`src/rtl/cd_spi_slave.sv`:
```
`timescale 1ns/1ps
// SPI mode-0 slave that turns a command byte plus data bytes into CSR read/write strobes.
// sclk/nss/sdi are oversampled on clk; strobes follow the synced completing sclk edge by 1 clk.
module cd_spi_slave #(
  parameter int SYNC_STAGES = 2
) (
  input  logic       clk,
  input  logic       reset_n,
  input  logic       sclk,
  input  logic       nss,
  input  logic       sdi,
  output logic       sdo,
  output logic       sdo_en,
  output logic       int_flag_update,
  output logic [4:0] csr_address,
  output logic       csr_read,
  input  logic [7:0] csr_readdata,
  output logic       csr_write,
  output logic [7:0] csr_writedata
);

  typedef enum logic [1:0] {IDLE = 2'd0, CMD = 2'd1, WR = 2'd2, RD = 2'd3} state_t;

  state_t                 state_q, state_d;
  logic [SYNC_STAGES-1:0] sclk_sync, nss_sync, sdi_sync;
  logic                   sclk_d, nss_d;
  logic [SYNC_STAGES:0]   fill;
  logic [2:0]             bit_cnt;
  logic [7:0]             rx_shift, tx_shift;
  logic                   rd_d, wr_d, flag_d, byte_done;

  always_ff @(posedge clk or negedge reset_n) begin
    if (!reset_n) begin
      sclk_sync <= '0;
      nss_sync  <= '1;
      sdi_sync  <= '0;
      sclk_d    <= 1'b0;
      nss_d     <= 1'b1;
      fill      <= '0;
    end else begin
      sclk_sync <= {sclk_sync[SYNC_STAGES-2:0], sclk};
      nss_sync  <= {nss_sync[SYNC_STAGES-2:0], nss};
      sdi_sync  <= {sdi_sync[SYNC_STAGES-2:0], sdi};
      sclk_d    <= sclk_sync[SYNC_STAGES-1];
      nss_d     <= nss_sync[SYNC_STAGES-1];
      fill      <= {fill[SYNC_STAGES-1:0], 1'b1};
    end
  end

  logic sclk_s, nss_s, sdi_s, sync_ready;
  logic sclk_rise, sclk_fall, nss_fall, nss_rise, active;
  logic [7:0] rx_byte;

  assign sclk_s     = sclk_sync[SYNC_STAGES-1];
  assign nss_s      = nss_sync[SYNC_STAGES-1];
  assign sdi_s      = sdi_sync[SYNC_STAGES-1];
  // A falling nss only counts once the pipeline holds real samples, so an nss
  // already low at reset release does not look like a fresh select.
  assign sync_ready = fill[SYNC_STAGES];
  assign sclk_rise  = sclk_s & ~sclk_d;
  assign sclk_fall  = ~sclk_s & sclk_d;
  assign nss_fall   = sync_ready & nss_d & ~nss_s;
  assign nss_rise   = ~nss_d & nss_s;
  assign active     = (state_q != IDLE) & ~nss_s;
  assign rx_byte    = {rx_shift[6:0], sdi_s};

  always_comb begin
    state_d   = state_q;
    rd_d      = 1'b0;
    wr_d      = 1'b0;
    flag_d    = 1'b0;
    byte_done = active & sclk_rise & (bit_cnt == 3'd7);
    if (nss_rise) begin
      state_d = IDLE;
    end else if (nss_fall) begin
      state_d = CMD;
      flag_d  = 1'b1;
    end else if (byte_done) begin
      case (state_q)
        CMD: begin
          state_d = rx_byte[7] ? WR : RD;
          rd_d    = ~rx_byte[7];
        end
        WR:      wr_d = 1'b1;
        RD:      rd_d = 1'b1;
        default: ;
      endcase
    end
  end

  always_ff @(posedge clk or negedge reset_n) begin
    if (!reset_n) state_q <= IDLE;
    else          state_q <= state_d;
  end

  always_ff @(posedge clk or negedge reset_n) begin
    if (!reset_n) begin
      bit_cnt         <= '0;
      rx_shift        <= '0;
      tx_shift        <= '0;
      csr_address     <= '0;
      csr_writedata   <= '0;
      csr_read        <= 1'b0;
      csr_write       <= 1'b0;
      int_flag_update <= 1'b0;
    end else begin
      csr_read        <= rd_d;
      csr_write       <= wr_d;
      int_flag_update <= flag_d;
      if (nss_fall) begin
        bit_cnt  <= '0;
        rx_shift <= '0;
      end else if (active && sclk_rise) begin
        bit_cnt  <= bit_cnt + 3'd1;
        rx_shift <= rx_byte;
      end
      if (byte_done && state_q == CMD) csr_address   <= rx_byte[4:0];
      if (byte_done && state_q == WR)  csr_writedata <= rx_byte;
      // The falling edge right after a completed byte is skipped so the freshly
      // loaded MSB stays on sdo for the master's next rising edge.
      if (csr_read)
        tx_shift <= csr_readdata;
      else if (state_q == RD && active && sclk_fall && bit_cnt != 3'd0)
        tx_shift <= {tx_shift[6:0], 1'b0};
    end
  end

  assign sdo    = (state_q == RD) ? tx_shift[7] : 1'b0;
  assign sdo_en = ~nss_s;

endmodule

```
`config.mk`:
```
export PLATFORM = ihp-sg13g2
export DESIGN_NAME = cd_spi_slave
export DESIGN_NICKNAME = d
export VERILOG_FILES = /design/src/rtl/cd_spi_slave.sv
export SDC_FILE = /design/constraint.sdc
export NUM_CORES = 1
export LEC_CHECK = 0
export BUFFER_PORTS_ARGS = -buffer_cell sg13g2_buf_2
export CAP_MARGIN = 20
export CORE_UTILIZATION = 48
export CTS_BUF_LIST = sg13g2_buf_8
export CTS_CLUSTER_SIZE = 7
export DETAILED_ROUTE_END_ITERATION = 10
export GPL_TIMING_DRIVEN = 1
export PLACE_DENSITY_LB_ADDON = 0.3
export SYNTH_ARGS = -nofsm -noshare
export SYNTH_HDL_FRONTEND = slang
export SYNTH_SLANG_ARGS = --single-unit
```
`constraint.sdc`:
```
create_clock -name clk -period 1.4 [get_ports clk]
set_input_delay 0.28 -clock clk [delete_from_list [all_inputs] [get_ports clk]]
set_output_delay 0.28 -clock clk [all_outputs]
set_load 0.05 [all_outputs]
```
==> results of run 1 <==
## placed cells by master (no fill, tap or decap), types with 7 or more instances in the layout
cell type,synthesis,final
a22oi_1,8,8
nand2b_1,7,7
nor2b_1,10,10
mux2_1,15,15
a21oi_1,8,8
or3_1,8,8
buf_1,11,28
buf_8,0,10
or4_1,7,7
o21ai_1,16,16
inv_1,13,14
nand3_1,8,8
buf_2,1,31
dfrbpq_1,47,47
## metal layers
layer / wire length [um] / vias up
Metal1: - / 799
Metal2: 3350 / 668
Metal3: 2510 / 27
Metal4: 99 / 0
Metal5: 0 / -
## worst max-delay path by stage
stage	to	cells past startpoint	from	slack (ns)
after floorplan	csr_writedata[0]$_DFFE_PN0P_	4	nss_sync[1]$_DFF_PN1_	0.13
after global placement	csr_address[0]$_DFFE_PN0P_	3	nss_sync[1]$_DFF_PN1_	0.30
after detailed placement	rx_shift[6]$_DFFE_PN0P_	5	nss_sync[1]$_DFF_PN1_	0.26
after CTS	rx_shift[4]$_DFFE_PN0P_	5	nss_sync[1]$_DFF_PN1_	0.24
after global routing	rx_shift[5]$_DFFE_PN0P_	5	nss_sync[1]$_DFF_PN1_	0.14
final	rx_shift[4]$_DFFE_PN0P_	5	nss_sync[1]$_DFF_PN1_	0.24
## registers in the layout, indices dropped and copies added (netlist names)
| signal | count |
|---|---|
| sclk_sync | 2 |
| csr_write | 1 |
| csr_read | 1 |
| fill | 3 |
| csr_writedata | 8 |
| tx_shift | 8 |
| nss_d | 1 |
| bit_cnt | 3 |
| rx_shift | 7 |
| nss_sync | 2 |
| int_flag_update | 1 |
| sdi_sync | 2 |
| sclk_d | 1 |
| csr_address | 5 |
| state_q | 2 |
## power by group through the flow
| stage | Combinational (mW) | Sequential, mW | Clock, mW |
|---|---|---|---|
| finish | 0.128 | 1.83 | 0.781 |
| global route | 0.143 | 1.83 | 0.843 |
| CTS | 0.127 | 1.83 | 0.799 |
| detailed placement | 0.127 | 1.84 | 0 |
| global placement | 0.120 | 1.84 | 0 |
| floorplan | 0.0640 | 1.84 | 0 |
## metrics by stage
step / worst slack [ns] / hold WS [ns] / utilization / power [mW] / cell area, um^2
after floorplan: 0.129 / 0.184 / - / 1.91 / 3730
after global placement: 0.304 / 0.184 / 0.568 / 1.96 / 4150
after detailed placement: 0.259 / 0.185 / 0.568 / 1.97 / 4150
after CTS: 0.243 / 0.192 / 0.598 / 2.75 / 4370
after global routing: 0.143 / 0.186 / 0.598 / 2.82 / 4370
final: 0.242 / 0.195 / 0.598 / 2.74 / 4370
## synth_stat cells (4+ instances only)
cell type  instances
or3_1              8
buf_1             11
nor3_1             6
and2_1             4
dfrbpq_1          47
nand2b_1           7
a21oi_1            8
a22oi_1            8
nand3_1            8
o21ai_1           16
inv_1             13
mux2_1            15
or4_1              7
nor2b_1           10
## critical path: stages (launching register included)
cell,delay [ns]
dfrbpq_1,0.22
nand3b_1,0.21
buf_1,0.18
buf_1,0.17
or3_1,0.18
a21oi_1,0.07
## cell families (layout without fill, tap and decap cells)
logic type | after synthesis | after routing
simple gates | 61 | 61
other cells | 1 | 1
mux | 15 | 15
flops | 47 | 47
compound gates | 34 | 34
buf+inv | 25 | 83
## layout make-up
type	count	share of cell area
multi-input cells	110	0.289
flip-flops and latches	47	0.527
inverters	13	0.0162
repair buffers	60	0.116
tie cells	1	0.00166
clock inverters	1	0.00125
clock buffers	9	0.0486
==> results.ini, run 1 <==
[status]
outcome = finished clean

[critical_path]
worstPathMaxFanout = 8
r2r-end = rx_shift[4]$_DFFE_PN0P_
reg2reg_from = nss_sync[1]$_DFF_PN1_
crit_path_end_kind = register
start_kind = register
reg2reg_depth = 5
arrival_ns = 1.20
cp.required_ns = 1.44
worst-r2r-setup-slack_ns = 0.24
crit_type = reg2reg

[logic_synthesis]
synth_comb_area_leader = simple AND/OR/NAND/NOR gates
ys_types = 24
synthMuxAreaShare = 0.0729
syn-cell-area_um2 = 3730
synth_top_cell_by_area = dfrbpq_1
ys.flop_type = dfrbpq_1
syn_avg_cell_area_um2 = 20.4
syn_inst = 183
synth-seq-area-share = 0.617
netlist.area_leader.share = 0.617
ys_warn_count = 1
syn_nets = 196
synth-xor-area-share = 0
synth_compound_area_frac = 0.0889
synthTopCellsByArea = dfrbpq_1, mux2_1, o21ai_1, or4_1, or3_1
ys_seq_elements = 47
synth_simple_gate_area_frac = 0.176

[die]
num_rows = 22
die_y_um = 123
start_util = 0.511
io_pins = 31
core-area_um2 = 7300
die_area_um2 = 15200
die_x_um = 123
taps = 0

[clock_tree]
cts_resized = 0
cts.clk_slew.worst_paths_ns = 0.03
cts_buffer_depth = 2
clock_sinks = 47
cts_setup_buffers = 0
tritoncts = built
cts-root-buf = buf_8
clk_latency_ns = 0.17
numCtsBuffers = 9
hold_buffers = 0
ctsHtreeMaxLevel = 3

[global_route]
grt_max_degree = 9
overflow = 0
grt_pass1_vias = 1542
use_metal3 = 0.0863
grt-busiest-layer = Metal2
grtUsagemetal2 = 0.145
use_metal4 = 0
grtUsageTotal = 0.0559
grt_pass1_wl_um = 9740
antenna_found_initial = 0

[power_and_ir_drop]
comb_power_share = 0.047
p_sw_mw = 0.406
p_int_mw = 2.33
switching_share = 0.148
cellPowerDensity_nw_per_um2 = 627
ir_drop_uv = 4810
p_leak_nw = 207
clkPwrFrac = 0.285
p_seq_frac = 0.668

[hold_path]
min_to = sdi_sync[1]$_DFF_PN0_
hold_depth = 0
hold_path.class = reg2reg
hp-start = sdi_sync[0]$_DFF_PN0_

[final_layout]
final_layout_size_suffix_gt1_frac = 0.183
regArea_um2 = 2300
area_growth_pct = 17.1
final.fill_count = 386
stdcell_count = 241
multi_input_area_um2 = 1260
layout.nets = 255
antenna_cells = 0

[detailed_routing]
totalWireLength_um = 5960
vias = 1494
drc = 0
drtIter0Drc = 78
vias_per_cell = 6.20
ant_nets = 0
routedWlPerCell_um = 24.7
firstDrtPassIters = 4

[sta]
fin_skew_ns = 0.00356
max_freq_mhz = 863
maxSlewViolCount = 0
tns_ns = 0
setup_viol = 0
drv_fanout = 0
fin_crit_sh = 0.827
period_needed_ns = 1.16
final_hold_viol_count = 0
slew_headroom = 0.852
worstMarginPinSlew_ns = 0.370
rsz0062_at_grt = no

[run]
cap_violations = 0

[placed_design]
io_buffers = 30
dp.cells = 231
gp_congestion = 0.474
dpl.hpwl_um = 4640

No activity file was read; power rests on OpenSTA's default activity.
==> run 2, diff against run 1 <==
==> constraint.sdc (replaced) <==
create_clock -name clk -period 1 [get_ports clk]
set_input_delay 0.2 -clock clk [delete_from_list [all_inputs] [get_ports clk]]
set_output_delay 0.2 -clock clk [all_outputs]
set_load 0.05 [all_outputs]
==> run 2 against run 1 <==
  * The flow now finishes with violations (negative setup slack)
  * Core utilization is 4.6 points higher
  * Die area stayed put
  * Hold slack worse by 0.080 ns
  * Routed wire length increased by 10%
  * Sequential power rose by 40%
  * Clock power grew 47%
  * Clock skew increased by 0.00077 ns
  * Non-clock buffer count up 20
  * Sequential share of layout area fell by 3.7 points
  * Setup slack lost 0.25 ns
  * Via count is 8.8% higher
  * Highest routed layer unchanged
==> results.ini, run 2 (synthesis gave the netlist of run 1 again) <==
[status]
outcome = finished with violations
violations = negative setup slack

[sta]
max_freq_mhz = 994  ; +15%
rsz0062_at_grt = yes
fin_ws_ns = -0.00604  ; -0.248 ns
fin_skew_ns = 0.00433  ; +0.000767 ns
slew_headroom = 0.906  ; +0.0540
drv_fanout = 0  ; unchanged
worstMarginPinSlew_ns = 0.235  ; -0.135 ns
period_needed_ns = 1.01  ; -0.152 ns
setup_viol = 5  ; +5
fin_crit_sh = 1.01  ; +0.179
maxSlewViolCount = 0  ; unchanged
final_hold_viol_count = 0  ; unchanged

[final_layout]
area_growth_pct = 26.2
layout.nets = 275  ; +7.8%
final_cell_mix = dfrbpq_1, buf_2, buf_1, inv_1, o21ai_1
largestRegisters = csr_writedata x8, tx_shift x8, rx_shift x7
layout_commonest_cell = dfrbpq_1
final_layout_size_suffix_gt1_frac = 0.266  ; +0.0833
design_area_um2 = 4710  ; +7.8%
antenna_cells = 0  ; unchanged

[critical_path]
crit_type = reg2reg
arrival_ns = 1.06  ; -0.14 ns
reg2reg_from = bit_cnt[0]$_DFFE_PN0P_
reg2reg_depth = 5  ; unchanged
worst-r2r-setup-slack_ns = -0.006  ; -0.25 ns
worstPathMaxFanout = 5  ; -3
start_kind = register
r2r-end = csr_writedata[5]$_DFFE_PN0P_
crit_path_end_kind = register
cp.required_ns = 1.06  ; -0.38 ns

[clock_tree]
clock_sinks = 47  ; unchanged
clk_latency_ns = 0.18  ; about the same
numCtsBuffers = 9  ; unchanged
cts-root-buf = buf_8
cts_buffer_depth = 2  ; unchanged
ctsHtreeMaxLevel = 3  ; unchanged
tritoncts = built
cts.clk_slew.worst_paths_ns = 0.03  ; about the same
hold_buffers = 0  ; unchanged

[power_and_ir_drop]
finalPower_mw = 3.96  ; +45%
ir_drop_uv = 6460  ; +34%
cellPowerDensity_nw_per_um2 = 841  ; +34%
p_leak_nw = 192  ; -7.1%

[die]
io_pins = 31  ; unchanged
taps = 0  ; unchanged
die_x_um = 123  ; unchanged
core-area_um2 = 7300  ; unchanged
num_rows = 22  ; unchanged
die_area_um2 = 15200  ; unchanged
start_util = 0.511  ; unchanged
die_y_um = 123  ; unchanged

[detailed_routing]
routedWlPerCell_um = 24.6  ; -0.60%
drtIter0Drc = 103  ; +32%
firstDrtPassIters = 4  ; unchanged
totalWireLength_um = 6560  ; +10%
ant_nets = 0  ; unchanged
drt-metal2-wl_um = 3660  ; +9.3%
wl_metal3_um = 2610  ; +3.9%
top_layer_used = Metal4
vias_per_cell = 6.09  ; -1.8%
wl_metal4_um = 293  ; +200%
drc = 0  ; unchanged
vias = 1625  ; +8.8%

[hold_path]
hold_depth = 1  ; +1
hold_path.class = in2reg
hp-start = sclk
min_to = sclk_sync[0]$_DFF_PN0_

[placed_design]
dpl.hpwl_um = 4760  ; +2.7%
io_buffers = 30  ; unchanged
place_area_um2 = 4270  ; +2.9%
gp_congestion = 0.477  ; +0.72%

[global_route]
grt_pass1_vias = 1587  ; +2.9%
grt_pass1_wl_um = 10200  ; +4.7%
antenna_found_initial = 0  ; unchanged
overflow = 0  ; unchanged
grt_max_degree = 9  ; unchanged
grtUsageTotal = 0.0601  ; +0.00421

[run]
cap_violations = 0  ; unchanged

==> run 2: cell types whose count changed in the layout (fill, tap and decap cells not counted), sizes merged <==
cell,delta
buf,+20
inv,+6
==> run 2: worst max-delay path by stage <==
stage / start / to / slack (ns) / depth (start not counted)
6_report: bit_cnt[0]$_DFFE_PN0P_ / csr_writedata[5]$_DFFE_PN0P_ / -0.006 / 5
4_1_cts: bit_cnt[0]$_DFFE_PN0P_ / csr_writedata[2]$_DFFE_PN0P_ / 0.003 / 5
3_5_place_dp: bit_cnt[0]$_DFFE_PN0P_ / csr_writedata[2]$_DFFE_PN0P_ / -0.03 / 4
5_1_grt: bit_cnt[2]$_DFFE_PN0P_ / csr_writedata[5]$_DFFE_PN0P_ / -0.06 / 5
3_3_place_gp: nss_sync[1]$_DFF_PN1_ / tx_shift[7]$_DFFE_PN0P_ / 0.003 / 5
2_1_floorplan: nss_sync[1]$_DFF_PN1_ / csr_writedata[0]$_DFFE_PN0P_ / -0.18 / 4
==> run 2: layout make-up <==
cell class,instances,area (um^2)
clock buffer,9,212
clock inverter,7,38.1
fill,365,2600
inverter,13,70.8
multi-input combinational,110,1300
sequential,47,2310
tie,1,7.26
timing repair buffer,80,771
==> run 2: where the power goes <==
group	switching (mW)	internal, mW	total, mW
combinational	0.137	0.112	0.249
clock	0.472	0.682	1.15
sequential	0.0201	2.54	2.56
==> run 2: critical path, cell delays in order, from the launching register on <==
cell      delay (ns)
dfrbpq_2        0.20
nand3_1         0.09
buf_4           0.10
nor4_2          0.15
buf_4           0.17
mux2_1          0.16
==> run 2: what timing repair did <==
item | 4_1_cts | 5_1_grt
setup endpoints to repair | 15 | 31
setup buffers | 8 | 4
resized for setup | 4 | 13
pin swaps | 4 | 7
==> run 2: metal layers <==
metal | vias to the layer above | GRT usage
Metal3 | 56 | 0.0826
Metal4 | 0 | 0.000611
Metal1 | 849 | -
Metal5 | - | 0
Metal2 | 720 | 0.168
==> run 2: stage by stage <==
step	util	hold slack, ns	instances	TNS [ns]	setup slack (ns)
floorplan	-	0.184	183	-1.67	-0.184
global placement	0.585	0.184	239	0	0.00311
detailed placement	0.585	0.184	239	-0.211	-0.0332
CTS	0.632	0.104	263	0	0.00309
global route	0.645	0.0953	267	-0.864	-0.0648
finish	0.645	0.114	267	-0.0212	-0.00604
==> run 3, diff against run 2 <==
==> constraint.sdc (replaced) <==
create_clock -name clk -period 1.1 [get_ports clk]
set_input_delay 0.22 -clock clk [delete_from_list [all_inputs] [get_ports clk]]
set_output_delay 0.22 -clock clk [all_outputs]
set_load 0.05 [all_outputs]
==> run 3 against run 2 <==
  * The flow now finishes without violations
  * Fmax shrank 1.2%
  * Clock power shrank 9%
  * Largest power group unchanged
  * Register-to-register slack better by 0.09 ns
  * Via count fell by 5.2%
  * Sequential share of layout area increased by 2.1 points
  * Core utilization is 2.8 points lower
  * Critical endpoint is now csr_address[3]$_DFFE_PN0P_
  * Critical path depth did not move
  * Highest routed layer unchanged
  * Non-clock buffer count is 13 lower
  * Cell count fell by 4.9%
  * Combinational power fell by 22%
  * Power fell by 9.8%
==> results.ini, run 3 (synthesis gave the netlist of run 1 again) <==
[placed_design]
place_area_um2 = 4200  ; -1.6%
io_buffers = 30  ; unchanged
gp_congestion = 0.483  ; +1.2%
dp.cells = 235  ; -1.7%
dpl.hpwl_um = 4650  ; -2.5%

[global_route]
grt_max_degree = 9  ; unchanged
grt_pass1_wl_um = 10100  ; -1.2%
grt_pass1_vias = 1614  ; +1.7%
grtUsageTotal = 0.0588  ; -0.00125
overflow = 0  ; unchanged
antenna_found_initial = 0  ; unchanged

[critical_path]
start_kind = register
crit_chain = nand3b_1, buf_1, nor4_2, buf_4, mux2_1
crit_path_end_kind = register
cp.required_ns = 1.15  ; +0.09 ns
arrival_ns = 1.07  ; about the same
slowest_stage = dfrbpq_1
worstPathMaxFanout = 5  ; unchanged
cp.buffers_inverters = 2  ; unchanged
worstSetupPathDepth = 5  ; unchanged
cpLargestDelayFamily = simple AND/OR/NAND/NOR gates
reg2reg_depth = 5  ; unchanged
crit_type = reg2reg
max_stage_delay_ns = 0.19  ; about the same

[die]
die_x_um = 123  ; unchanged
start_util = 0.511  ; unchanged
die_area_um2 = 15200  ; unchanged
num_rows = 22  ; unchanged
die_y_um = 123  ; unchanged
core-area_um2 = 7300  ; unchanged
taps = 0  ; unchanged
io_pins = 31  ; unchanged

[clock_tree]
cts_buffer_depth = 2  ; unchanged
ctsHtreeMaxLevel = 3  ; unchanged
tritoncts = built
cts-root-buf = buf_8
clock_sinks = 47  ; unchanged
numCtsBuffers = 9  ; unchanged
clk_latency_ns = 0.17  ; about the same
cts.clk_slew.worst_paths_ns = 0.03  ; about the same

[sta]
maxSlewViolCount = 0  ; unchanged
slew_headroom = 0.883  ; -0.0233
period_needed_ns = 1.02  ; +0.0123 ns
worstMarginPinSlew_ns = 0.293  ; +0.0584 ns
max_freq_mhz = 982  ; -1.2%
drv_fanout = 0  ; unchanged
rsz0062_at_grt = no
fin_crit_sh = 0.926  ; -0.0803
tns_ns = 0  ; +0.0212 ns
setup_viol = 0  ; -5
final_hold_viol_count = 0  ; unchanged
fin_skew_ns = 0.00514  ; +0.000814 ns

[hold_path]
hold_path.class = in2reg
hold_depth = 1  ; unchanged

[power_and_ir_drop]
p_seq_frac = 0.651  ; +0.005
cellPowerDensity_nw_per_um2 = 793  ; -5.8%
p_leak_nw = 205  ; +6.7%
comb_power_share = 0.055  ; -0.008
ir_drop_uv = 4440  ; -31%
switching_share = 0.159  ; -0.000319
p_int_mw = 3.01  ; -9.7%
p_sw_mw = 0.566  ; -10%
clkPwrFrac = 0.294  ; +0.002

[final_layout]
area_growth_pct = 20.8
layout_commonest_cell = dfrbpq_1
design_area_um2 = 4510  ; -4.3%
layout.nets = 262  ; -4.7%
antenna_cells = 0  ; unchanged
stdcell_count = 254  ; -4.9%
largestRegisters = csr_writedata x8, tx_shift x8, rx_shift x7
final_cell_mix = dfrbpq_1, buf_2, buf_1, inv_1, o21ai_1
final_layout_size_suffix_gt1_frac = 0.209  ; -0.0573
fin_util = 0.617  ; -0.0276

[detailed_routing]
drtIter0Drc = 124  ; +20%
ant_nets = 0  ; unchanged
vias_per_cell = 6.06  ; -0.38%
totalWireLength_um = 6250  ; -4.8%
routedWlPerCell_um = 24.6  ; about the same
drc = 0  ; unchanged
vias = 1540  ; -5.2%
firstDrtPassIters = 4  ; unchanged

[run]
cap_violations = 0  ; unchanged

[status]
outcome = finished clean

-- run 3: cell count changes in the layout (fill, tap and decap cells not counted), moves of 2 or more --
cell     delta
buf_2       -7
a21oi_1     +4
a21oi_2     -4
buf_8       -3
buf_1       -2
nor3_1      +2
nor3_2      -2
-- run 3: path summary, 6_finish.rpt --
| path | slack [ns] | from | end |
|---|---|---|---|
| worst max-delay path | 0.08 | sclk_sync[1]$_DFF_PN0_ | csr_address[3]$_DFFE_PN0P_ |
| worst max register to register | 0.08 | sclk_sync[1]$_DFF_PN0_ | csr_address[3]$_DFFE_PN0P_ |
| max in group asynchronous | 0.51 | reset_n | csr_address[2]$_DFFE_PN0P_ |
| worst min register to register | 0.19 | nss_sync[0]$_DFF_PN1_ | nss_sync[1]$_DFF_PN1_ |
| min in group asynchronous | 0.29 | reset_n | rx_shift[4]$_DFFE_PN0P_ |
| worst min-delay path | 0.14 | sdi | sdi_sync[0]$_DFF_PN0_ |
-- run 3: final cells by class --
cell class / count / area (um^2)
Timing Repair Buffer: 67 / 608
Sequential cell: 47 / 2300
Clock buffer: 9 / 212
Fill cell: 357 / 2800
Inverter: 13 / 70.8
Clock inverter: 7 / 38.1
Tie cell: 1 / 7.26
Multi-Input combinational cell: 110 / 1270
-- run 3: power groups by stage --
| stage | logic [mW] | registers (mW) | clock network, mW |
|---|---|---|---|
| floorplan | 0.0814 | 2.35 | 0 |
| global placement | 0.178 | 2.34 | 0 |
| detailed placement | 0.188 | 2.34 | 0 |
| CTS | 0.190 | 2.32 | 1.08 |
| global route | 0.212 | 2.33 | 1.14 |
| finish | 0.195 | 2.33 | 1.05 |
-- run 3: layer usage --
| layer | wire [um] | track usage | part of all wire |
|---|---|---|---|
| Metal5 | 0 | 0 | 0 |
| Metal4 | 199 | 0 | 0.032 |
| Metal3 | 2740 | 0.0941 | 0.44 |
| Metal2 | 3300 | 0.148 | 0.53 |
-- run 3: timing repair --
action                     CTS  global route
gates resized for setup      1             5
setup buffers                0             3
setup endpoints to repair    1            10
hold buffers                 0             0
pin swaps                    0             4
cloned                       0             0
-- run 3: stage by stage --
step                total power, mW  hold WS (ns)  worst slack, ns
detailed placement             2.53         0.184           0.0108
floorplan                      2.43         0.184          -0.0843
finish                         3.57         0.136           0.0817
CTS                            3.59         0.126           0.0248
global placement               2.52         0.184           0.0843
global route                   3.68         0.119          0.00736
